This design was run with modified .lib files in place of the original ASAP7 PDK's. Gate delays, capacitances and power were changed (see the excerpt below), so these are not the results of the original ASAP7. The PDK's .lef, .gds and wire RC files are unchanged.

$ cat src/rtl/add8_rr_arb.sv
// Four requesters share one exact 8-bit adder under a round-robin arbiter.
// A single result register holds the sum until the consumer accepts it.
module add8_rr_arb #(
  parameter int CNT_W = 16
) (
  input  logic             clk,
  input  logic             rst,
  input  logic [3:0]       req_valid,
  input  logic [31:0]      req_a,
  input  logic [31:0]      req_b,
  output logic [3:0]       req_ready,
  output logic             rsp_valid,
  output logic [8:0]       rsp_sum,
  output logic [1:0]       rsp_id,
  input  logic             rsp_ready,
  output logic [CNT_W-1:0] op_count
);

  logic [1:0]       r_ptr;
  logic             r_rsp_valid;
  logic [8:0]       r_rsp_sum;
  logic [1:0]       r_rsp_id;
  logic [CNT_W-1:0] r_op_count;

  logic       w_stall;
  logic       w_consume;
  logic       w_xfer;
  logic       w_grant_any;
  logic [1:0] w_grant_idx;
  logic [3:0] w_grant;
  logic [7:0] w_a;
  logic [7:0] w_b;
  logic [8:0] w_sum;

  assign w_stall   = r_rsp_valid & ~rsp_ready;
  assign w_consume = r_rsp_valid & rsp_ready;

  // Walk from the highest rotation down so the nearest requester at or after
  // r_ptr is the last one written and therefore wins.
  always_comb begin
    logic [1:0] idx;
    // NOTE: every always_comb output gets a default first so no path leaves
    // it unassigned, which would otherwise infer a latch.
    w_grant_idx = r_ptr;
    w_grant_any = 1'b0;
    idx         = r_ptr;
    for (int k = 3; k >= 0; k--) begin
      idx = r_ptr + 2'(k);
      if (req_valid[idx]) begin
        w_grant_idx = idx;
        w_grant_any = 1'b1;
      end
    end
  end

  always_comb begin
    w_grant = 4'b0000;
    if (w_grant_any && !w_stall && !rst) begin
      w_grant = 4'b0001 << w_grant_idx;
    end
  end

  assign req_ready = w_grant;
  assign w_xfer    = |w_grant;

  // AND-OR operand mux: only the granted lane can reach the adder.
  always_comb begin
    w_a = 8'h00;
    w_b = 8'h00;
    for (int i = 0; i < 4; i++) begin
      w_a = w_a | (req_a[8*i +: 8] & {8{w_grant[i]}});
      w_b = w_b | (req_b[8*i +: 8] & {8{w_grant[i]}});
    end
  end

  assign w_sum = {1'b0, w_a} + {1'b0, w_b};

  // NOTE: sequential state uses non-blocking assignments so every register
  // samples pre-edge values, independent of statement order.
  always_ff @(posedge clk) begin
    if (rst) begin
      r_ptr       <= 2'd0;
      r_rsp_valid <= 1'b0;
      r_rsp_sum   <= 9'h000;
      r_rsp_id    <= 2'd0;
      r_op_count  <= '0;
    end else begin
      if (w_xfer) begin
        r_rsp_valid <= 1'b1;
        r_rsp_sum   <= w_sum;
        r_rsp_id    <= w_grant_idx;
        r_ptr       <= w_grant_idx + 2'd1;
      end else if (w_consume) begin
        r_rsp_valid <= 1'b0;
      end
      if (w_consume && (r_op_count != {CNT_W{1'b1}})) begin
        r_op_count <= r_op_count + 1'b1;
      end
    end
  end

  assign rsp_valid = r_rsp_valid;
  assign rsp_sum   = r_rsp_sum;
  assign rsp_id    = r_rsp_id;
  assign op_count  = r_op_count;

endmodule
$ cat config.mk
export PLATFORM = asap7
export DESIGN_NAME = add8_rr_arb
export DESIGN_NICKNAME = d
export VERILOG_FILES = /design/src/rtl/add8_rr_arb.sv
export SDC_FILE = /design/constraint.sdc
export NUM_CORES = 1
export LEC_CHECK = 0
export ABC_CLOCK_PERIOD_IN_PS = 650
export BUFFER_PORTS_ARGS = -buffer_cell BUFx4_ASAP7_75t_R
export CORE_MARGIN = 1
export CORE_UTILIZATION = 56
export CORNER = TC
export CTS_BUF_LIST = BUFx8_ASAP7_75t_R
export CTS_CLUSTER_DIAMETER = 25
export CTS_CLUSTER_SIZE = 10
export DETAILED_ROUTE_END_ITERATION = 7
export PLACE_DENSITY_LB_ADDON = 0.12
export SLEW_MARGIN = 40
export SYNTH_ARGS = -nofsm -noshare
export SYNTH_HDL_FRONTEND = slang
export SYNTH_SLANG_ARGS = --single-unit
export TC_NLDM_LIB_FILES = /design/modified/asap7sc7p5t_AO_RVT_TT_nldm_211120.lib /design/modified/asap7sc7p5t_INVBUF_RVT_TT_nldm_220122.lib /design/modified/asap7sc7p5t_OA_RVT_TT_nldm_211120.lib /design/modified/asap7sc7p5t_SIMPLE_RVT_TT_nldm_211120.lib /design/modified/asap7sc7p5t_SEQ_RVT_TT_nldm_220123.lib
$ cat constraint.sdc
# times in ps, capacitances in fF
create_clock -name clk -period 650 [get_ports clk]
set_input_delay 65 -clock clk [delete_from_list [all_inputs] [get_ports clk]]
set_output_delay 65 -clock clk [all_outputs]
set_load 1 [all_outputs]
$ cat asap7_excerpts/config.mk
# Some lines of asap7/config.mk
# The design's config.mk overrides what is set with ?=.
export DONT_USE_CELLS          = *x1p*_ASAP7* *xp*_ASAP7*
export DONT_USE_CELLS          += SDF* ICG*
export IO_PLACER_H             ?= M4
export IO_PLACER_V             ?= M5
export MIN_ROUTING_LAYER       ?= M2
export MIN_CLK_ROUTING_LAYER   ?= M4
export MAX_ROUTING_LAYER       ?= M7
$ cat asap7_excerpts/tech.lef
# Some lines of asap7/lef/asap7_tech_1x_201209.lef
LAYER M1
  TYPE ROUTING ;
  DIRECTION VERTICAL ;
  PITCH 0.036 ;
  WIDTH 0.018 ;
END M1
LAYER M2
  TYPE ROUTING ;
  DIRECTION HORIZONTAL ;
  WIDTH 0.018 ;
  PITCH 0.045 0.036 ;
END M2
LAYER M3
  TYPE ROUTING ;
  DIRECTION VERTICAL ;
  PITCH 0.036 ;
  WIDTH 0.018 ;
END M3
LAYER M4
  TYPE ROUTING ;
  DIRECTION HORIZONTAL ;
  PITCH 0.048 ;
  WIDTH 0.024 ;
END M4
LAYER M5
  TYPE ROUTING ;
  DIRECTION VERTICAL ;
  PITCH 0.048 ;
  WIDTH 0.024 ;
END M5
LAYER M6
  TYPE ROUTING ;
  DIRECTION HORIZONTAL ;
  PITCH 0.064 ;
  WIDTH 0.032 ;
END M6
LAYER M7
  TYPE ROUTING ;
  DIRECTION VERTICAL ;
  PITCH 0.064 ;
  WIDTH 0.032 ;
  TYPE ROUTING ;
  DIRECTION VERTICAL ;
END M7
# Some lines of asap7/lef/asap7sc7p5t_28_R_1x_220121a.lef
SITE asap7sc7p5t
  CLASS CORE ;
  SIZE 0.054 BY 0.270 ;
END asap7sc7p5t
$ cat asap7_excerpts/setRC.tcl
# Some lines of asap7/setRC.tcl
# kohm/um and fF/um, for estimates until the routed wires are extracted.
set_layer_rc -layer M2 -resistance 4.62311E-02 -capacitance 1.84542E-01
set_layer_rc -layer M3 -resistance 3.63251E-02 -capacitance 1.53955E-01
set_layer_rc -layer M4 -resistance 2.03083E-02 -capacitance 1.89434E-01
set_layer_rc -layer M5 -resistance 1.93005E-02 -capacitance 1.71593E-01
set_layer_rc -layer M6 -resistance 1.18619E-02 -capacitance 1.76146E-01
set_layer_rc -layer M7 -resistance 1.25311E-02 -capacitance 1.47030E-01
set_wire_rc -signal -resistance 3.23151E-02 -capacitance 1.73323E-01
set_wire_rc -clock -resistance 5.13971E-02 -capacitance 1.44549E-01
$ cat asap7_excerpts/modified/cells.lib
/* modified .lib: these are not the original PDK's values */
/* An excerpt, not the whole library; the values are the modified ones that the flow read. Cells:
   for some kinds of gate, the type with the most instances after synthesis of run 1. Some cells of
   the worst setup path after synthesis of run 1 are included. Delay tables are given for some arcs
   of that path, cut to the rows and columns near its slews and loads. Where several tables fit an
   arc's edges, the slowest sets its delay; tables that set no delay on this path are left out.
   Further tables are examples, with their first few index points only. Units and nominal
   conditions, the same in each file, are given once. Other cells, attributes and tables are
   omitted. */
/* /design/modified/asap7sc7p5t_AO_RVT_TT_nldm_211120.lib (modified) */
library (asap7sc7p5t_AO_RVT_TT_nldm_211120) {
  delay_model : table_lookup;
  capacitive_load_unit (1,ff);
  leakage_power_unit : "1pW";
  time_unit : "1ps";
  voltage_unit : "1V";
  input_threshold_pct_fall : 50;
  input_threshold_pct_rise : 50;
  nom_voltage : 0.7;
  output_threshold_pct_fall : 50;
  output_threshold_pct_rise : 50;
  slew_lower_threshold_pct_fall : 10;
  slew_lower_threshold_pct_rise : 10;
  slew_upper_threshold_pct_fall : 90;
  slew_upper_threshold_pct_rise : 90;
  lu_table_template (delay_template_7x7_x1) {
    variable_1 : input_net_transition;
    variable_2 : total_output_net_capacitance;
  }
  cell (AO21x1_ASAP7_75t_R) {
    area : 0.08748;
    leakage_power () {
      value : 120.12;
    }
    pin (Y) {
      direction : output;
      function : "(A1 * A2) + (B)";
    }
    pin (A1) {
      direction : input;
      capacitance : 0.539344;
    }
    pin (A2) {
      direction : input;
      capacitance : 0.552919;
    }
    pin (B) {
      direction : input;
      capacitance : 0.553615;
    }
  }
  cell (AO22x1_ASAP7_75t_R) {
    area : 0.13122;
    pin (Y) {
      direction : output;
      function : "(A1 * A2) + (B1 * B2)";
      timing () {
        related_pin : "B1";
        timing_sense : positive_unate;
        timing_type : combinational;
        when : "(!A1 * A2 * B2)";
        cell_fall (delay_template_7x7_x1) {
          index_1 ("5, 10");
          index_2 ("0.72, 1.44");
          values ( \
            "24.7831, 28.0948", \
            "26.1323, 29.4411" \
          );
        }
      }
    }
    pin (A1) {
      direction : input;
      capacitance : 0.362087;
    }
    pin (A2) {
      direction : input;
      capacitance : 0.396319;
    }
    pin (B1) {
      direction : input;
      capacitance : 0.385024;
    }
    pin (B2) {
      direction : input;
      capacitance : 0.410739;
    }
  }
}
/* /design/modified/asap7sc7p5t_INVBUF_RVT_TT_nldm_220122.lib (modified) */
library (asap7sc7p5t_INVBUF_RVT_TT_nldm_211120) {
  lu_table_template (delay_template_7x7_x1) {
    variable_1 : input_net_transition;
    variable_2 : total_output_net_capacitance;
  }
  power_lut_template (power_template_7x7_x1) {
    variable_1 : input_transition_time;
    variable_2 : total_output_net_capacitance;
  }
  cell (BUFx2_ASAP7_75t_R) {
    area : 0.0729;
    leakage_power () {
      value : 186.904;
    }
    pin (Y) {
      direction : output;
      function : "A";
    }
    pin (A) {
      direction : input;
      capacitance : 0.507565;
    }
  }
  cell (BUFx3_ASAP7_75t_R) {
    area : 0.08748;
    pin (Y) {
      direction : output;
      function : "A";
      timing () {
        related_pin : "A";
        timing_sense : positive_unate;
        timing_type : combinational;
        cell_rise (delay_template_7x7_x1) {
          index_1 ("5, 10");
          index_2 ("1.44, 2.88, 5.76");
          values ( \
            "11.6553, 13.4847, 16.6929", \
            "13.0021, 14.8224, 18.0286" \
          );
        }
      }
    }
    pin (A) {
      direction : input;
      capacitance : 0.59811;
    }
  }
  cell (INVx1_ASAP7_75t_R) {
    area : 0.04374;
    leakage_power () {
      value : 46.5545;
    }
    pin (Y) {
      direction : output;
      function : "!A";
      timing () {
        related_pin : "A";
        timing_sense : negative_unate;
        timing_type : combinational;
        cell_fall (delay_template_7x7_x1) {
          index_1 ("10, 20");
          index_2 ("1.44, 2.88, 5.76");
          values ( \
            "6.29895, 9.19882, 14.9725", \
            "8.29207, 11.4091, 17.1721" \
          );
        }
      }
      internal_power () {
        related_pin : "A";
        rise_power (power_template_7x7_x1) {
          index_1 ("5, 10, 20");
          index_2 ("0.72, 1.44");
          values ( \
            "0.166559, 0.170917", \
            "0.159245, 0.163356", \
            "0.15668, 0.159279" \
          );
        }
      }
    }
    pin (A) {
      direction : input;
      capacitance : 0.52074;
    }
  }
}
/* /design/modified/asap7sc7p5t_OA_RVT_TT_nldm_211120.lib (modified) */
library (asap7sc7p5t_OA_RVT_TT_nldm_211120) {
  lu_table_template (delay_template_7x7_x1) {
    variable_1 : input_net_transition;
    variable_2 : total_output_net_capacitance;
  }
  cell (OA211x2_ASAP7_75t_R) {
    area : 0.11664;
    leakage_power () {
      value : 221.824;
    }
    pin (Y) {
      direction : output;
      function : "(A1 * B * C) + (A2 * B * C)";
      timing () {
        related_pin : "A2";
        timing_sense : positive_unate;
        timing_type : combinational;
        cell_rise (delay_template_7x7_x1) {
          index_1 ("20, 40");
          index_2 ("1.44, 2.88");
          values ( \
            "26.0918, 29.7188", \
            "30.9791, 34.5574" \
          );
        }
      }
    }
    pin (A1) {
      direction : input;
      capacitance : 0.502735;
    }
    pin (A2) {
      direction : input;
      capacitance : 0.532415;
    }
    pin (B) {
      direction : input;
      capacitance : 0.405626;
    }
    pin (C) {
      direction : input;
      capacitance : 0.416588;
    }
  }
}
/* /design/modified/asap7sc7p5t_SIMPLE_RVT_TT_nldm_211120.lib (modified) */
library (asap7sc7p5t_SIMPLE_RVT_TT_nldm_211120) {
  lu_table_template (delay_template_7x7_x1) {
    variable_1 : input_net_transition;
    variable_2 : total_output_net_capacitance;
  }
  power_lut_template (power_template_7x7_x1) {
    variable_1 : input_transition_time;
    variable_2 : total_output_net_capacitance;
  }
  cell (AND2x2_ASAP7_75t_R) {
    area : 0.08748;
    pin (Y) {
      direction : output;
      function : "(A * B)";
      timing () {
        related_pin : "A";
        timing_sense : positive_unate;
        timing_type : combinational;
        cell_fall (delay_template_7x7_x1) {
          index_1 ("10, 20");
          index_2 ("1.44, 2.88");
          values ( \
            "14.9902, 17.2181", \
            "17.5395, 19.6867" \
          );
        }
      }
    }
    pin (A) {
      direction : input;
      capacitance : 0.492993;
    }
    pin (B) {
      direction : input;
      capacitance : 0.536848;
    }
  }
  cell (AND3x1_ASAP7_75t_R) {
    area : 0.08748;
    leakage_power () {
      value : 153.155;
    }
    pin (Y) {
      direction : output;
      function : "(A * B * C)";
      internal_power () {
        related_pin : "C";
        rise_power (power_template_7x7_x1) {
          index_1 ("5, 10");
          index_2 ("0.72, 1.44");
          values ( \
            "0.155763, 0.162557", \
            "0.150641, 0.157124" \
          );
        }
      }
    }
    pin (A) {
      direction : input;
      capacitance : 0.60155;
    }
    pin (B) {
      direction : input;
      capacitance : 0.564075;
    }
    pin (C) {
      direction : input;
      capacitance : 0.563336;
    }
  }
  cell (MAJx2_ASAP7_75t_R) {
    area : 0.13122;
    leakage_power () {
      value : 218.272;
    }
    pin (Y) {
      direction : output;
      function : "(A * B) + (A * C) + (B * C)";
      timing () {
        related_pin : "A";
        timing_sense : positive_unate;
        timing_type : combinational;
        cell_rise (delay_template_7x7_x1) {
          index_1 ("5, 10");
          index_2 ("1.44, 2.88");
          values ( \
            "19.6258, 23.1084", \
            "20.9618, 24.4374" \
          );
        }
      }
    }
    pin (A) {
      direction : input;
      capacitance : 0.53188;
    }
    pin (B) {
      direction : input;
      capacitance : 1.00366;
    }
    pin (C) {
      direction : input;
      capacitance : 0.853519;
    }
  }
  cell (NAND2x1_ASAP7_75t_R) {
    area : 0.08748;
    leakage_power () {
      value : 116.781;
    }
    pin (Y) {
      direction : output;
      function : "(!A) + (!B)";
      timing () {
        related_pin : "A";
        timing_sense : negative_unate;
        timing_type : combinational;
        cell_rise (delay_template_7x7_x1) {
          index_1 ("5, 10");
          index_2 ("0.72, 1.44");
          values ( \
            "7.8866, 10.1394", \
            "9.1903, 11.517" \
          );
        }
      }
    }
    pin (A) {
      direction : input;
      capacitance : 0.772343;
    }
    pin (B) {
      direction : input;
      capacitance : 0.772458;
    }
  }
  cell (NOR2x1_ASAP7_75t_R) {
    area : 0.08748;
    leakage_power () {
      value : 85.3453;
    }
    pin (Y) {
      direction : output;
      function : "(!A * !B)";
      timing () {
        related_pin : "A";
        timing_sense : negative_unate;
        timing_type : combinational;
        cell_rise (delay_template_7x7_x1) {
          index_1 ("5, 10, 20");
          index_2 ("0.72, 1.44, 2.88");
          values ( \
            "5.50771, 7.17269, 10.4527", \
            "6.40001, 8.07812, 11.3752", \
            "7.81672, 9.68403, 12.9988" \
          );
        }
      }
    }
    pin (A) {
      direction : input;
      capacitance : 0.86117;
    }
    pin (B) {
      direction : input;
      capacitance : 0.874775;
    }
  }
  cell (OR3x1_ASAP7_75t_R) {
    area : 0.08748;
    leakage_power () {
      value : 166.949;
    }
    pin (Y) {
      direction : output;
      function : "(A) + (B) + (C)";
      timing () {
        related_pin : "A";
        timing_sense : positive_unate;
        timing_type : combinational;
        cell_rise (delay_template_7x7_x1) {
          index_1 ("5, 10");
          index_2 ("0.72, 1.44");
          values ( \
            "7.98282, 9.819", \
            "8.98824, 10.8209" \
          );
        }
      }
    }
    pin (A) {
      direction : input;
      capacitance : 0.514613;
    }
    pin (B) {
      direction : input;
      capacitance : 0.481164;
    }
    pin (C) {
      direction : input;
      capacitance : 0.481413;
    }
  }
  cell (XNOR2x2_ASAP7_75t_R) {
    area : 0.16038;
    leakage_power () {
      value : 210.518;
    }
    pin (Y) {
      direction : output;
      function : "(A * B) + (!A * !B)";
      timing () {
        related_pin : "A";
        timing_sense : positive_unate;
        timing_type : combinational;
        when : "B";
        cell_rise (delay_template_7x7_x1) {
          index_1 ("5, 10, 20");
          index_2 ("1.44, 2.88");
          values ( \
            "12.7361, 14.8855", \
            "13.4077, 15.5568", \
            "14.7152, 16.8572" \
          );
        }
      }
    }
    pin (A) {
      direction : input;
      capacitance : 0.904569;
    }
    pin (B) {
      direction : input;
      capacitance : 0.874524;
    }
  }
}
/* /design/modified/asap7sc7p5t_SEQ_RVT_TT_nldm_220123.lib (modified) */
library (asap7sc7p5t_SEQ_RVT_TT_nldm_220123) {
  lu_table_template (delay_template_7x7) {
    variable_1 : input_net_transition;
    variable_2 : total_output_net_capacitance;
  }
  power_lut_template (passive_power_template_7x1) {
    variable_1 : input_transition_time;
  }
  cell (DFFHQNx1_ASAP7_75t_R) {
    area : 0.2916;
    leakage_power () {
      value : 298.658;
    }
    pin (QN) {
      direction : output;
      function : "IQN";
      timing () {
        related_pin : "CLK";
        timing_sense : non_unate;
        timing_type : rising_edge;
        cell_rise (delay_template_7x7) {
          index_1 ("5, 10, 20");
          index_2 ("0.72, 1.44, 2.88");
          values ( \
            "33.2888, 36.7485, 42.3834", \
            "34.514, 37.9777, 43.6137", \
            "36.8274, 40.2921, 45.9275" \
          );
        }
      }
    }
    pin (CLK) {
      direction : input;
      capacitance : 0.512715;
      internal_power () {
        when : "(!D * !QN)";
        fall_power (passive_power_template_7x1) {
          index_1 ("5, 10");
          values ( \
            "0.837802, 0.832791" \
          );
        }
      }
    }
    pin (D) {
      direction : input;
      capacitance : 0.603528;
    }
    ff (IQN,IQNN) {
      clocked_on : "CLK";
      next_state : "!D";
    }
  }
}
# results with the modified .lib
# The excerpt's cells in the synthesized netlist of run 1

Cells by type:

| cell type        | count | total area (µm²) |
|---|---|---|
| AND3x1           | 44    | 3.849 |
| INVx1            | 44    | 1.925 |
| DFFHQNx1         | 30    | 8.748 |
| NAND2x1          | 18    | 1.575 |
| OR3x1            | 18    | 1.575 |
| AND2x2           | 16    | 1.400 |
| NOR2x1           | 14    | 1.225 |
| AO21x1           | 10    | 0.875 |
| BUFx2            | 10    | 0.729 |
| XNOR2x2          | 6     | 0.962 |
| OA211x2          | 5     | 0.583 |
| BUFx3            | 5     | 0.437 |
| AO22x1           | 4     | 0.525 |
| MAJx2            | 3     | 0.394 |
| other types (22) | 78    | 10.016 |
| all cells        | 305   | 34.817 |

# Worst setup path after synthesis of run 1, arc by arc

Ideal clock, no wire load.

Path kind: input-to-reg
Arrival at the input port: 65.0 ps

Arc by arc:

| cell type | timing arc | edge in and out | input slew (ps) | output load (fF) | cell delay (ps) | output arrival (ps) |
|---|---|---|---|---|---|---|
| BUFx3     | A to Y     | rise to rise    | 0.0             | 4.61             | 14.1            | 79.1 |
| INVx1     | A to Y     | rise to fall    | 13.5            | 1.85             | 7.8             | 86.9 |
| AO22x1    | B1 to Y    | fall to fall    | 9.6             | 0.50             | 25.0            | 111.9 |
| AO222x2   | A2 to Y    | fall to fall    | 9.9             | 0.60             | 42.2            | 154.2 |
| BUFx3     | A to Y     | fall to fall    | 12.7            | 4.64             | 18.1            | 172.3 |
| AND2x2    | A to Y     | fall to fall    | 11.5            | 0.79             | 14.4            | 186.7 |
| AO22x1    | A2 to Y    | fall to fall    | 5.5             | 0.57             | 24.1            | 210.8 |
| AO222x2   | C1 to Y    | fall to fall    | 10.3            | 3.38             | 46.6            | 257.3 |
| AO221x2   | A2 to Y    | fall to fall    | 22.7            | 2.48             | 43.1            | 300.4 |
| AOI21x1   | A1 to Y    | fall to rise    | 18.2            | 1.51             | 16.3            | 316.7 |
| OA211x2   | A2 to Y    | rise to rise    | 21.7            | 0.46             | 24.0            | 340.8 |
| AO221x2   | C to Y     | rise to rise    | 8.8             | 0.60             | 20.0            | 360.7 |

Data arrival time: 360.7 ps
Data required time: 635.6 ps
Setup slack: 274.9 ps

# results with the modified .lib
==> results of run 1 <==
==> how the worst max path moves through the flow <==
stage / from / end / slack (ps)
after floorplan: req_valid[3] / rsp_sum[5]$_SDFFE_PP0P_ / 275
after global placement: rst / rsp_sum[5]$_SDFFE_PP0P_ / 209
after detailed placement: rst / rsp_sum[5]$_SDFFE_PP0P_ / 204
after CTS: rst / rsp_sum[5]$_SDFFE_PP0P_ / 240
after global routing: rst / rsp_sum[5]$_SDFFE_PP0P_ / 227
final: rst / rsp_sum[5]$_SDFFE_PP0P_ / 238
==> final cells by class <==
class	count	area, um^2	share of cell area
Timing Repair Buffer	102	10.4	0.224
Multi-Input combinational cell	214	22.7	0.488
Sequential cell	30	8.75	0.188
Tap cell	56	1.63	0.0351
Clock buffer	5	0.875	0.0188
Clock inverter	3	0.233	0.00502
Inverter	44	1.92	0.0414
==> critical path, stage by stage <==
cell	delay, ps
BUFx4_ASAP7_75t_R	24
INVx1_ASAP7_75t_R	38
OA211x2_ASAP7_75t_R	64
AND3x1_ASAP7_75t_R	33
AND2x2_ASAP7_75t_R	26
AO221x1_ASAP7_75t_R	43
AO31x2_ASAP7_75t_R	31
AO221x2_ASAP7_75t_R	33
AOI21x1_ASAP7_75t_R	15
OA211x2_ASAP7_75t_R	29
AO221x2_ASAP7_75t_R	35
==> flip-flops by register name (all words and copies together) (netlist names) <==
name       cells
op_count      16
rsp_sum        9
r_ptr          2
rsp_id         2
rsp_valid      1
==> cell usage in the layout (no fill, tap or decap), types with 2 or more instances in the layout <==
master | netlist | routed
XOR2x2_ASAP7_75t_R | 3 | 3
AO22x1_ASAP7_75t_R | 4 | 4
MAJx2_ASAP7_75t_R | 3 | 3
AO221x1_ASAP7_75t_R | 7 | 7
OR3x1_ASAP7_75t_R | 18 | 18
AND2x2_ASAP7_75t_R | 16 | 16
NAND3x1_ASAP7_75t_R | 2 | 2
OA222x2_ASAP7_75t_R | 2 | 2
AOI221x1_ASAP7_75t_R | 2 | 2
INVx1_ASAP7_75t_R | 44 | 44
AOI22x1_ASAP7_75t_R | 2 | 2
NAND2x1_ASAP7_75t_R | 18 | 18
OR4x1_ASAP7_75t_R | 10 | 10
AO21x1_ASAP7_75t_R | 10 | 10
BUFx8_ASAP7_75t_R | 0 | 5
XNOR2x2_ASAP7_75t_R | 6 | 6
AO32x1_ASAP7_75t_R | 7 | 7
AOI211x1_ASAP7_75t_R | 3 | 3
AND3x1_ASAP7_75t_R | 44 | 44
AO221x2_ASAP7_75t_R | 2 | 2
OAI21x1_ASAP7_75t_R | 5 | 5
OR2x2_ASAP7_75t_R | 13 | 13
OA21x2_ASAP7_75t_R | 5 | 5
BUFx4_ASAP7_75t_R | 0 | 102
AOI21x1_ASAP7_75t_R | 4 | 4
OA211x2_ASAP7_75t_R | 5 | 5
NOR2x1_ASAP7_75t_R | 14 | 14
DFFHQNx1_ASAP7_75t_R | 30 | 30
AO222x2_ASAP7_75t_R | 3 | 3
==> routing by layer <==
layer  share of wire  GRT usage  routed length [um]
M3              0.42      0.173                 332
M5              0.10     0.0646                  80
M2              0.36      0.213                 284
M6                 0          0                   0
M7                 0          0                   0
M4              0.12     0.0496                  92
==> power groups by stage <==
stage / registers (mW) / logic, mW / clock network [mW]
2_1_floorplan: 0.101 / 0.0864 / 0
3_3_place_gp: 0.103 / 0.120 / 0
3_5_place_dp: 0.103 / 0.121 / 0
4_1_cts: 0.101 / 0.121 / 0.0717
5_1_grt: 0.101 / 0.126 / 0.0735
6_report: 0.101 / 0.121 / 0.0713
==> cell families after synthesis <==
| group | after synthesis | share of synthesized area |
|---|---|---|
| buf+inv | 61 | 0.0972 |
| compound gates | 64 | 0.239 |
| flops | 30 | 0.251 |
| simple gates | 137 | 0.354 |
| xor+xnor | 9 | 0.0415 |
| fa+ha+maj | 4 | 0.0172 |
==> out/results.txt, run 1 <==
maximum root-to-sink buffer count: 2
routed wire length per instance: 1.74 um
Reg-to-Reg End: rsp_sum[5]$_SDFFE_PP0P_
clock group share of total power: 0.243
dominant register cell in the synthesized netlist: DFFHQNx1_ASAP7_75t_R
kind of critical path: in -> reg
vias per inst: 6.83
final worst setup slack: 238 ps
crit share post-route: 0.633
status: finished clean
Clock Root Buffer: BUFx8_ASAP7_75t_R
Cell Area, Placed: 45.4 um^2
unrepaired setup endpoints after global routing: false
clock tree from TritonCTS: done
GRT overflow: 0
Routed Wire Length: 790 um
clock latency at the later pin of the worst-skew pair: 35 ps
Comb power frac: 0.413
post-route DRC violation count: 0
Max IR drop VDD: 2.42 mV
# resized after CTS: 0
final weighted congestion in routability-driven placement: 0.577
total power of the final layout: 294 uW
kind of launch point of the worst setup path: input port
worst slew slack as a fraction of its limit: 0.708
critical path required time: 681 ps
antenna violation net count after detailed routing: 0
detailed-router iteration count before antenna repair: 4
total setup buffers inserted after CTS: 0
starting density of the core: 0.588
Layout Utilization: 0.786
slew at the pin closest to its max-slew limit: 93.3 ps
Max Transition Viols Final: 0
Layout Nets: 469
final setup violation count: 0
final instance area: 46.5 um^2
switching power: 66.1 uW
overall global routing resource usage: 0.101
Worst Reg2Reg Path Length in Cells: 10
floorplan die width: 9.89 um
Detailed Place HPWL: 660 um
flops & latches, synth: 30
final sum of negative setup slack: 0 ps
Reg clk slew, reported paths: 11 ps
cell type with the highest aggregate area in the netlist: DFFHQNx1_ASAP7_75t_R
internal power contribution: 228 uW
fraction of power spent switching nets: 0.225
post-synthesis instance total: 305
Critical Path AT: 442 ps
post-synth cell types: 36
Setup crit end kind: flip-flop
Max Freq: 2.43 GHz
area fraction of the dominant cell type after synthesis: 0.251
Hold Crit Start: rsp_sum[4]$_SDFFE_PP0P_
smallest hold slack: 41.2 ps
leading cell types by total area after synthesis: DFFHQNx1_ASAP7_75t_R 25%, AND3x1_ASAP7_75t_R 11%, INVx1_ASAP7_75t_R 5.5%
summed instance area of the synthesized netlist: 34.8 um^2
cell total after placement: 446
slack of the worst reg-to-reg path: 269 ps
Core Region: 59.2 um^2
Max-cap violations: 0
wire length of the first global-routing pass: 1290 um
hold worst-path end: rsp_sum[4]$_SDFFE_PP0P_
antenna fix cells: 0
height of the die: 9.89 um
cts hold-fix bufs: 0
Std-Cell Rows: 28
vias in the first global route: 2,933
leakage power figure: 58.6 nW
relative contribution of sequential cells to total power: 0.344
total vias in the final route: 3,100
number of H-tree levels: 2
count of buffers inserted at the top-level ports: 102
clock period minus worst slack: 412 ps
maximum number of pins on one net before global-route repair: 25
final-report hold violation count: 0
Post-Synthesis Mean Instance Area: 0.114 um^2
fraction of the yosys area taken by sequential cells: 0.251
number of cells traversed by the worst hold path: 2
reg-to-reg critical path startpoint: r_ptr[1]$_SDFFE_PP0P_
power density relative to cell area: 6320 nW/um^2
Clock Skews: 2.09 ps
ys async rst share: 0
area of the die: 97.7 um^2
pre-CTS setup slack: 204 ps
share of final-layout standard cells stronger than drive strength 1: 0.427
worst-path maximum fanout: 24
post-synth net total: 377
Finished Layout Cells: 454
Filler cells: 316
YS warnings: 1
# IOs: 103
top cell types by occurrence after synthesis: 44 x AND3x1_ASAP7_75t_R, 44 x INVx1_ASAP7_75t_R, 30 x DFFHQNx1_ASAP7_75t_R
Area Overhead vs Synth: 33.6%
number of buffers inserted during clock tree synthesis: 5
first-iteration detailed-routing DRC count: 88
Hold Path Class: reg -> reg
clock sink count: 30
Power figures use the tool's default switching activity.
==> inputs of run 2 (changes only) <==
- ABC_AREA: not set -> 1
- ABC_CLOCK_PERIOD_IN_PS: 650 -> 383
- CORE_UTILIZATION: 56 -> 55
- clock period: 650 -> 383 ps (I/O delays scaled with it)
# results with the modified .lib
==> out/results.txt, run 2 <==
Clock Skews: 1.82 ps (was 2.09 ps)
count of buffers inserted at the top-level ports: 102 (unchanged)
slew at the pin closest to its max-slew limit: 77.0 ps (was 93.3 ps)
overall global routing resource usage: 0.0919 (was 0.101)
Post-Synthesis Mean Instance Area: 0.103 um^2 (was 0.114 um^2)
M4 track demand over resource in global routing: 0.0391 (was 0.0496)
leakage power figure: 63.7 nW (was 58.6 nW)
number of H-tree levels: 2 (unchanged)
height of the die: 11.0 um (was 9.89 um)
# resized after CTS: 0 (unchanged)
clock latency at the later pin of the worst-skew pair: 35 ps (about the same)
final sum of negative setup slack: 0 ps (unchanged)
flops & latches, synth: 30 (unchanged)
number of buffers inserted during clock tree synthesis: 5 (unchanged)
maximum number of pins on one net before global-route repair: 20 (was 25)
Max-cap violations: 0 (unchanged)
vias in the first global route: 3,368 (was 2,933)
most common cell after layout, fill and taps aside: NOR2x1_ASAP7_75t_R (was BUFx4_ASAP7_75t_R)
dominant register cell in the synthesized netlist: DFFHQNx1_ASAP7_75t_R (unchanged)
# IOs: 103 (unchanged)
clock period minus worst slack: 341 ps
critical path required time: 410 ps (was 681 ps)
final setup violation count: 0 (unchanged)
Max Transition Viols Final: 0 (unchanged)
worst slew slack as a fraction of its limit: 0.759 (was 0.708)
summed instance area of the synthesized netlist: 45.0 um^2 (was 34.8 um^2)
Core Region: 80.4 um^2 (was 59.2 um^2)
routing layer with the top usage in global route: M2 (unchanged)
area of the die: 122 um^2 (was 97.7 um^2)
cell type of the slowest stage on the worst timing path: DFFHQNx1_ASAP7_75t_R (was OA211x2_ASAP7_75t_R)
M2 capacity usage during global routing: 0.204 (was 0.213)
Reg clk slew, reported paths: 12 ps (was 11 ps)
GRT overflow: 0 (unchanged)
Cell Area, Placed: 56.5 um^2 (was 45.4 um^2)
clock sink count: 30 (unchanged)
power density relative to cell area: 18,800 nW/um^2 (was 6320 nW/um^2)
maximum root-to-sink buffer count: 2 (unchanged)
post-synth net total: 511 (was 377)
worst-path maximum fanout: 12 (was 24)
starting density of the core: 0.560 (was 0.588)
max FFs per register: 16 (unchanged)
Area Overhead vs Synth: 28.0% (was 33.6%)
detailed-router iteration count before antenna repair: 4 (unchanged)
top cell types by occurrence after synthesis: 136 x NOR2x1_ASAP7_75t_R, 92 x INVx1_ASAP7_75t_R, 44 x NAND2x1_ASAP7_75t_R (was 44 x AND3x1_ASAP7_75t_R, 44 x INVx1_ASAP7_75t_R, 30 x DFFHQNx1_ASAP7_75t_R)
leading cell types by total area after synthesis: NOR2x1_ASAP7_75t_R 26%, DFFHQNx1_ASAP7_75t_R 19%, INVx1_ASAP7_75t_R 8.9% (was DFFHQNx1_ASAP7_75t_R 25%, AND3x1_ASAP7_75t_R 11%, INVx1_ASAP7_75t_R 5.5%)
floorplan die width: 11.0 um (was 9.89 um)
antenna violation net count after detailed routing: 0 (unchanged)
kind of launch point of the worst setup path: flip-flop (was input port)
fraction of the yosys area taken by sequential cells: 0.194 (was 0.251)
most used standard cell by instance count after synthesis: NOR2x1_ASAP7_75t_R
Clock Root Buffer: BUFx8_ASAP7_75t_R (unchanged)
total vias in the final route: 3,412 (was 3,100)
antenna fix cells: 0 (unchanged)
Max Freq: 2.94 GHz
unrepaired setup endpoints after global routing: false (unchanged)
M3 Use GR: 0.178 (was 0.173)
vias per inst: 5.62 (was 6.83)
most frequent cells in the layout: 136 x NOR2x1_ASAP7_75t_R, 102 x BUFx4_ASAP7_75t_R, 92 x INVx1_ASAP7_75t_R, 44 x NAND2x1_ASAP7_75t_R, 30 x DFFHQNx1_ASAP7_75t_R (was 102 x BUFx4_ASAP7_75t_R, 44 x INVx1_ASAP7_75t_R, 44 x AND3x1_ASAP7_75t_R, 30 x DFFHQNx1_ASAP7_75t_R)
Routed Wire Length: 883 um (was 790 um)
Hold Path Class: in -> reg (was reg -> reg)
Detailed Place HPWL: 773 um (was 660 um)
Std-Cell Rows: 33 (was 28)
kind of cell adding the most delay to the critical path: simple AND/OR/NAND/NOR gates (was compound AO/OA/AOI/OAI gates)
routed wire length per instance: 1.45 um (was 1.74 um)
ordered list of cells on the worst path: INVx5 > NOR2x1 > NOR2x2 > NAND2x2 > OAI21x1 > NOR3x1 > NAND2x1 > BUFx3 > NOR2x1 > NOR2x1 > NAND2x2 > FAx1 > NOR3x2 > NOR3x1 > NOR2x1 > NOR2x1 > NOR3x1 > NOR2x1 (was BUFx4 > INVx1 > OA211x2 > AND3x1 > AND2x2 > AO221x1 > AO31x2 > AO221x2 > AOI21x1 > OA211x2 > AO221x2)
final instance area: 57.6 um^2 (was 46.5 um^2)
total setup buffers inserted after CTS: 0 (unchanged)
ys async rst share: 0 (unchanged)
status: finished clean (unchanged)
kind of critical path: reg -> reg (was in -> reg)
Layout Nets: 612 (was 469)
Setup crit end kind: flip-flop (unchanged)
cell type with the highest aggregate area in the netlist: NOR2x1_ASAP7_75t_R (was DFFHQNx1_ASAP7_75t_R)
Max IR drop VDD: 5.83 mV (was 2.42 mV)
critical path's largest stage delay: 61 ps (was 64 ps)
Filler cells: 498 (was 316)
YS warnings: 1 (unchanged)
final weighted congestion in routability-driven placement: 0.527 (was 0.577)
wire length of the first global-routing pass: 1480 um (was 1290 um)
post-synthesis instance total: 439 (was 305)
clock tree from TritonCTS: done (unchanged)
cts hold-fix bufs: 0 (unchanged)
crit share post-route: 0.889
post-route DRC violation count: 0 (unchanged)
Critical Path AT: 367 ps (was 442 ps)
share of final-layout standard cells stronger than drive strength 1: 0.311 (was 0.427)
first-iteration detailed-routing DRC count: 32 (was 88)
Top cell by count, worst path: NOR2x1_ASAP7_75t_R
Worst Path Buf+Inv: 2 (unchanged)
area fraction of the dominant cell type after synthesis: 0.264 (was 0.251)
final-report hold violation count: 0 (unchanged)
post-synth cell types: 31 (was 36)
-- run 2: cell types whose count changed after synthesis, moves of 7 or more --
cell and change:
AO221x1_ASAP7_75t_R -7, OR2x2_ASAP7_75t_R -12, OR3x1_ASAP7_75t_R -16, INVx1_ASAP7_75t_R +48
AND3x1_ASAP7_75t_R -19, AND2x2_ASAP7_75t_R -9, OA21x2_ASAP7_75t_R +14, NOR3x1_ASAP7_75t_R +15
OR4x1_ASAP7_75t_R -8, NOR2x1_ASAP7_75t_R +122, NAND2x1_ASAP7_75t_R +26, NOR2x2_ASAP7_75t_R +12
AO32x1_ASAP7_75t_R -7, NAND2x2_ASAP7_75t_R +7
-- run 2: cell families (layout without fill, tap and decap cells) --
| logic type | Yosys count | after routing | synth area share |
|---|---|---|---|
| buffers and inverters | 104 | 206 | 0.116 |
| xor gates and xnor gates | 13 | 13 | 0.0486 |
| DFF | 30 | 30 | 0.194 |
| adders and majority gates | 1 | 1 | 0.00453 |
| AOI/OAI and AO/OA | 38 | 38 | 0.0897 |
| and+or+nand+nor | 253 | 253 | 0.547 |
-- run 2: layout make-up --
type                            instances  area, um^2  area share
Tap cell                               66        1.92      0.0334
Multi-Input combinational cell        305        31.1       0.539
Clock buffer                            5       0.875      0.0152
Clock inverter                          3       0.233     0.00405
Sequential cell                        30        8.75       0.152
Inverter                               94        4.18      0.0726
Timing Repair Buffer                  104        10.6       0.184
-- run 2: final timing paths --
path	from	to	slack, ps	cells past startpoint
hold reg to reg	rsp_sum[0]$_SDFFE_PP0P_	rsp_sum[0]$_SDFFE_PP0P_	42	2
setup reg to reg	r_ptr[0]$_SDFFE_PP0P_	rsp_sum[6]$_SDFFE_PP0P_	42	18
hold / removal	rst	rsp_sum[5]$_SDFFE_PP0P_	33	2
setup / recovery	r_ptr[0]$_SDFFE_PP0P_	rsp_sum[6]$_SDFFE_PP0P_	42	18
-- run 2: layer usage --
metal | vias to the layer above | wire (um) | part of all wire
M7 | - | 0 | 0
M6 | 0 | 0 | 0
M5 | 0 | 35 | 0.040
M4 | 44 | 96 | 0.11
M3 | 184 | 408 | 0.46
M2 | 1696 | 341 | 0.39
M1 | 1488 | - | -
-- run 2: metrics by stage --
step	util	instances	setup WS [ps]	power, mW	hold WS [ps]
finish	0.717	607	42.5	1.09	32.6
global route	0.717	607	25.6	1.12	31.7
CTS	0.717	607	44.1	1.09	31.2
detailed placement	0.703	599	42.5	0.969	41.9
global placement	0.703	599	53.5	0.961	41.9
floorplan	-	439	92.7	0.868	40.6
-- run 2: worst register-to-register path: stages, from the launching register on --
cell	delay, ps
DFFHQNx1_ASAP7_75t_R	61
INVx5_ASAP7_75t_R	16
NOR2x1_ASAP7_75t_R	11
NOR2x2_ASAP7_75t_R	8
NAND2x2_ASAP7_75t_R	7
OAI21x1_ASAP7_75t_R	29
NOR3x1_ASAP7_75t_R	33
NAND2x1_ASAP7_75t_R	20
BUFx3_ASAP7_75t_R	24
NOR2x1_ASAP7_75t_R	11
NOR2x1_ASAP7_75t_R	8
NAND2x2_ASAP7_75t_R	9
FAx1_ASAP7_75t_R	38
NOR3x2_ASAP7_75t_R	20
NOR3x1_ASAP7_75t_R	11
NOR2x1_ASAP7_75t_R	7
NOR2x1_ASAP7_75t_R	6
NOR3x1_ASAP7_75t_R	6
NOR2x1_ASAP7_75t_R	6
-- run 2: power breakdown --
part,leakage (nW),switching (mW),internal [mW],total [mW]
logic,53.2,0.352,0.409,0.761
clock network,1.87,0.0394,0.0839,0.123
registers,8.68,0.0133,0.188,0.201
==> inputs of run 3 (changes only) <==
- CORE_UTILIZATION: 55 -> 50
# results with the modified .lib
==> out/results.txt, run 3 (synthesized netlist as in run 2, its figures left out) <==
Max Freq: 2.92 GHz (was 2.94 GHz)
clock sink count: 30 (unchanged)
maximum root-to-sink buffer count: 2 (unchanged)
power density relative to cell area: 18,800 nW/um^2 (about the same)
clock latency at the later pin of the worst-skew pair: 35 ps (about the same)
final sum of negative setup slack: 0 ps (unchanged)
# IOs: 103 (unchanged)
Max-cap violations: 0 (unchanged)
number of buffers inserted during clock tree synthesis: 5 (unchanged)
final setup violation count: 0 (unchanged)
maximum number of pins on one net before global-route repair: 20 (unchanged)
smallest hold slack: 33.1 ps (was 32.6 ps)
final weighted congestion in routability-driven placement: 0.547 (was 0.527)
number of H-tree levels: 2 (unchanged)
GRT overflow: 0 (unchanged)
Routed Wire Length: 898 um (was 883 um)
switching power: 406 uW (was 404 uW)
wire length of the first global-routing pass: 1500 um (was 1480 um)
final instance area: 57.7 um^2 (was 57.6 um^2)
vias per inst: 5.62 (about the same)
ordered list of cells on the worst path: INVx5 > NOR2x2 > NOR2x1 > NOR2x1 > INVx1 > OAI21x1 > NOR3x1 > NAND2x1 > BUFx3 > NOR2x1 > NOR2x1 > NAND2x2 > FAx1 > NOR3x2 > NOR3x1 > NOR2x1 > NOR2x1 > NOR3x1 > NOR2x1 (was INVx5 > NOR2x1 > NOR2x2 > NAND2x2 > OAI21x1 > NOR3x1 > NAND2x1 > BUFx3 > NOR2x1 > NOR2x1 > NAND2x2 > FAx1 > NOR3x2 > NOR3x1 > NOR2x1 > NOR2x1 > NOR3x1 > NOR2x1)
most frequent cells in the layout: 136 x NOR2x1_ASAP7_75t_R, 102 x BUFx4_ASAP7_75t_R, 92 x INVx1_ASAP7_75t_R, 44 x NAND2x1_ASAP7_75t_R, 30 x DFFHQNx1_ASAP7_75t_R (unchanged)
critical path required time: 410 ps (about the same)
final-report hold violation count: 0 (unchanged)
internal power contribution: 681 uW (about the same)
max FFs per register: 16 (unchanged)
area of combinational cells with multiple inputs: 31.1 um^2 (unchanged)
Layout Utilization: 0.665 (was 0.717)
status: finished clean (unchanged)
Area Overhead vs Synth: 28.1% (was 28.0%)
first-iteration detailed-routing DRC count: 33 (was 32)
Max Transition Viols Final: 0 (unchanged)
Comb power frac: 0.701 (about the same)
leakage power figure: 63.7 nW (unchanged)
slew at the pin closest to its max-slew limit: 81.5 ps (was 77.0 ps)
Hold Path Class: in -> reg (unchanged)
share of final-layout standard cells stronger than drive strength 1: 0.311 (unchanged)
Cell Area, Placed: 56.6 um^2 (was 56.5 um^2)
Std-Cell Rows: 34 (was 33)
final worst setup slack: 40.6 ps (was 42.5 ps)
kind of critical path: reg -> reg (unchanged)
most common cell after layout, fill and taps aside: NOR2x1_ASAP7_75t_R (unchanged)
count of buffers inserted at the top-level ports: 102 (unchanged)
register area: 8.75 um^2 (unchanged)
Layout Nets: 612 (unchanged)
Clock Root Buffer: BUFx8_ASAP7_75t_R (unchanged)
floorplan die width: 11.5 um (was 11.0 um)
crit share post-route: 0.894 (was 0.889)
cts hold-fix bufs: 0 (unchanged)
clock group share of total power: 0.113 (was 0.114)
detailed-router iteration count before antenna repair: 3 (was 4)
fraction of power spent switching nets: 0.373 (about the same)
# resized after CTS: 0 (unchanged)
unrepaired setup endpoints after global routing: false (unchanged)
Reg clk slew, reported paths: 12 ps (about the same)
relative contribution of sequential cells to total power: 0.185 (about the same)
antenna violation net count after detailed routing: 0 (unchanged)
Critical Path AT: 369 ps (was 367 ps)
cell type of the slowest stage on the worst timing path: DFFHQNx1_ASAP7_75t_R (unchanged)
vias in the first global route: 3,462 (was 3,368)
height of the die: 11.5 um (was 11.0 um)
starting density of the core: 0.519 (was 0.560)
pre-CTS setup slack: 42.4 ps (was 42.5 ps)
Max IR drop VDD: 6.33 mV (was 5.83 mV)
Detailed Place HPWL: 771 um (was 773 um)
clock period minus worst slack: 342 ps (was 341 ps)
Setup crit end kind: flip-flop (unchanged)
Top cell by count, worst path: NOR2x1_ASAP7_75t_R (unchanged)
post-route DRC violation count: 0 (unchanged)
total setup buffers inserted after CTS: 0 (unchanged)
antenna fix cells: 0 (unchanged)
kind of launch point of the worst setup path: flip-flop (unchanged)
area of the die: 132 um^2 (was 122 um^2)
Core Region: 86.8 um^2 (was 80.4 um^2)
total vias in the final route: 3,425 (was 3,412)
worst slew slack as a fraction of its limit: 0.745 (was 0.759)
cell total after placement: 601 (was 599)
Filler cells: 536 (was 498)
routed wire length per instance: 1.47 um (was 1.45 um)
clock tree from TritonCTS: done (unchanged)
worst-path maximum fanout: 12 (unchanged)
critical path's largest stage delay: 62 ps (was 61 ps)
overall global routing resource usage: 0.0860 (was 0.0919)
Clock Skews: 1.48 ps (was 1.82 ps)
Finished Layout Cells: 609 (was 607)
total power of the final layout: 1.09 mW (about the same)
[run 3: cell count changes in the layout (fill, tap and decap cells not counted)]
cell / previous run / this run
INVx4_ASAP7_75t_R: 0 / 1
INVx5_ASAP7_75t_R: 2 / 1
INVx2_ASAP7_75t_R: 2 / 1
INVx3_ASAP7_75t_R: 1 / 2
[run 3: layout make-up]
cell class                 count  share of cell area
timing repair buffer         104               0.184
sequential                    30               0.152
multi-input combinational    305               0.539
clock buffer                   5              0.0152
clock inverter                 3             0.00404
inverter                      94              0.0725
tap                           68              0.0344
[run 3: per-layer routing]
metal | track usage | routed length (um)
M6 | 0 | 0
M7 | 0 | 0
M3 | 0.165 | 397
M5 | 0.0299 | 47
M2 | 0.189 | 362
M4 | 0.0367 | 90
[run 3: path summary, 6_finish.rpt]
check / startpoint / end / slack [ps] / depth (start not counted)
worst max-delay path: r_ptr[0]$_SDFFE_PP0P_ / rsp_sum[6]$_SDFFE_PP0P_ / 41 / 19
worst min-delay path: rst / rsp_sum[5]$_SDFFE_PP0P_ / 33 / 2
worst max register to register: r_ptr[0]$_SDFFE_PP0P_ / rsp_sum[6]$_SDFFE_PP0P_ / 41 / 19
worst min register to register: rsp_sum[0]$_SDFFE_PP0P_ / rsp_sum[0]$_SDFFE_PP0P_ / 43 / 2
[run 3: worst max-delay path, delay by kind of cell (launching register included)]
kind	cells	cell delay [ps]
buffers and inverters	3	42
AND/OR/NAND/NOR	14	155
adder cells (fa/ha/maj)	1	38
flip-flops	1	62
AO/OA/AOI/OAI	1	29
[run 3: power by group through the flow]
stage | Combinational, mW | Sequential (mW) | Clock [mW]
after floorplan | 0.668 | 0.200 | 0
after global placement | 0.758 | 0.205 | 0
after detailed placement | 0.764 | 0.206 | 0
after CTS | 0.766 | 0.202 | 0.124
after global routing | 0.794 | 0.203 | 0.127
final | 0.762 | 0.202 | 0.123
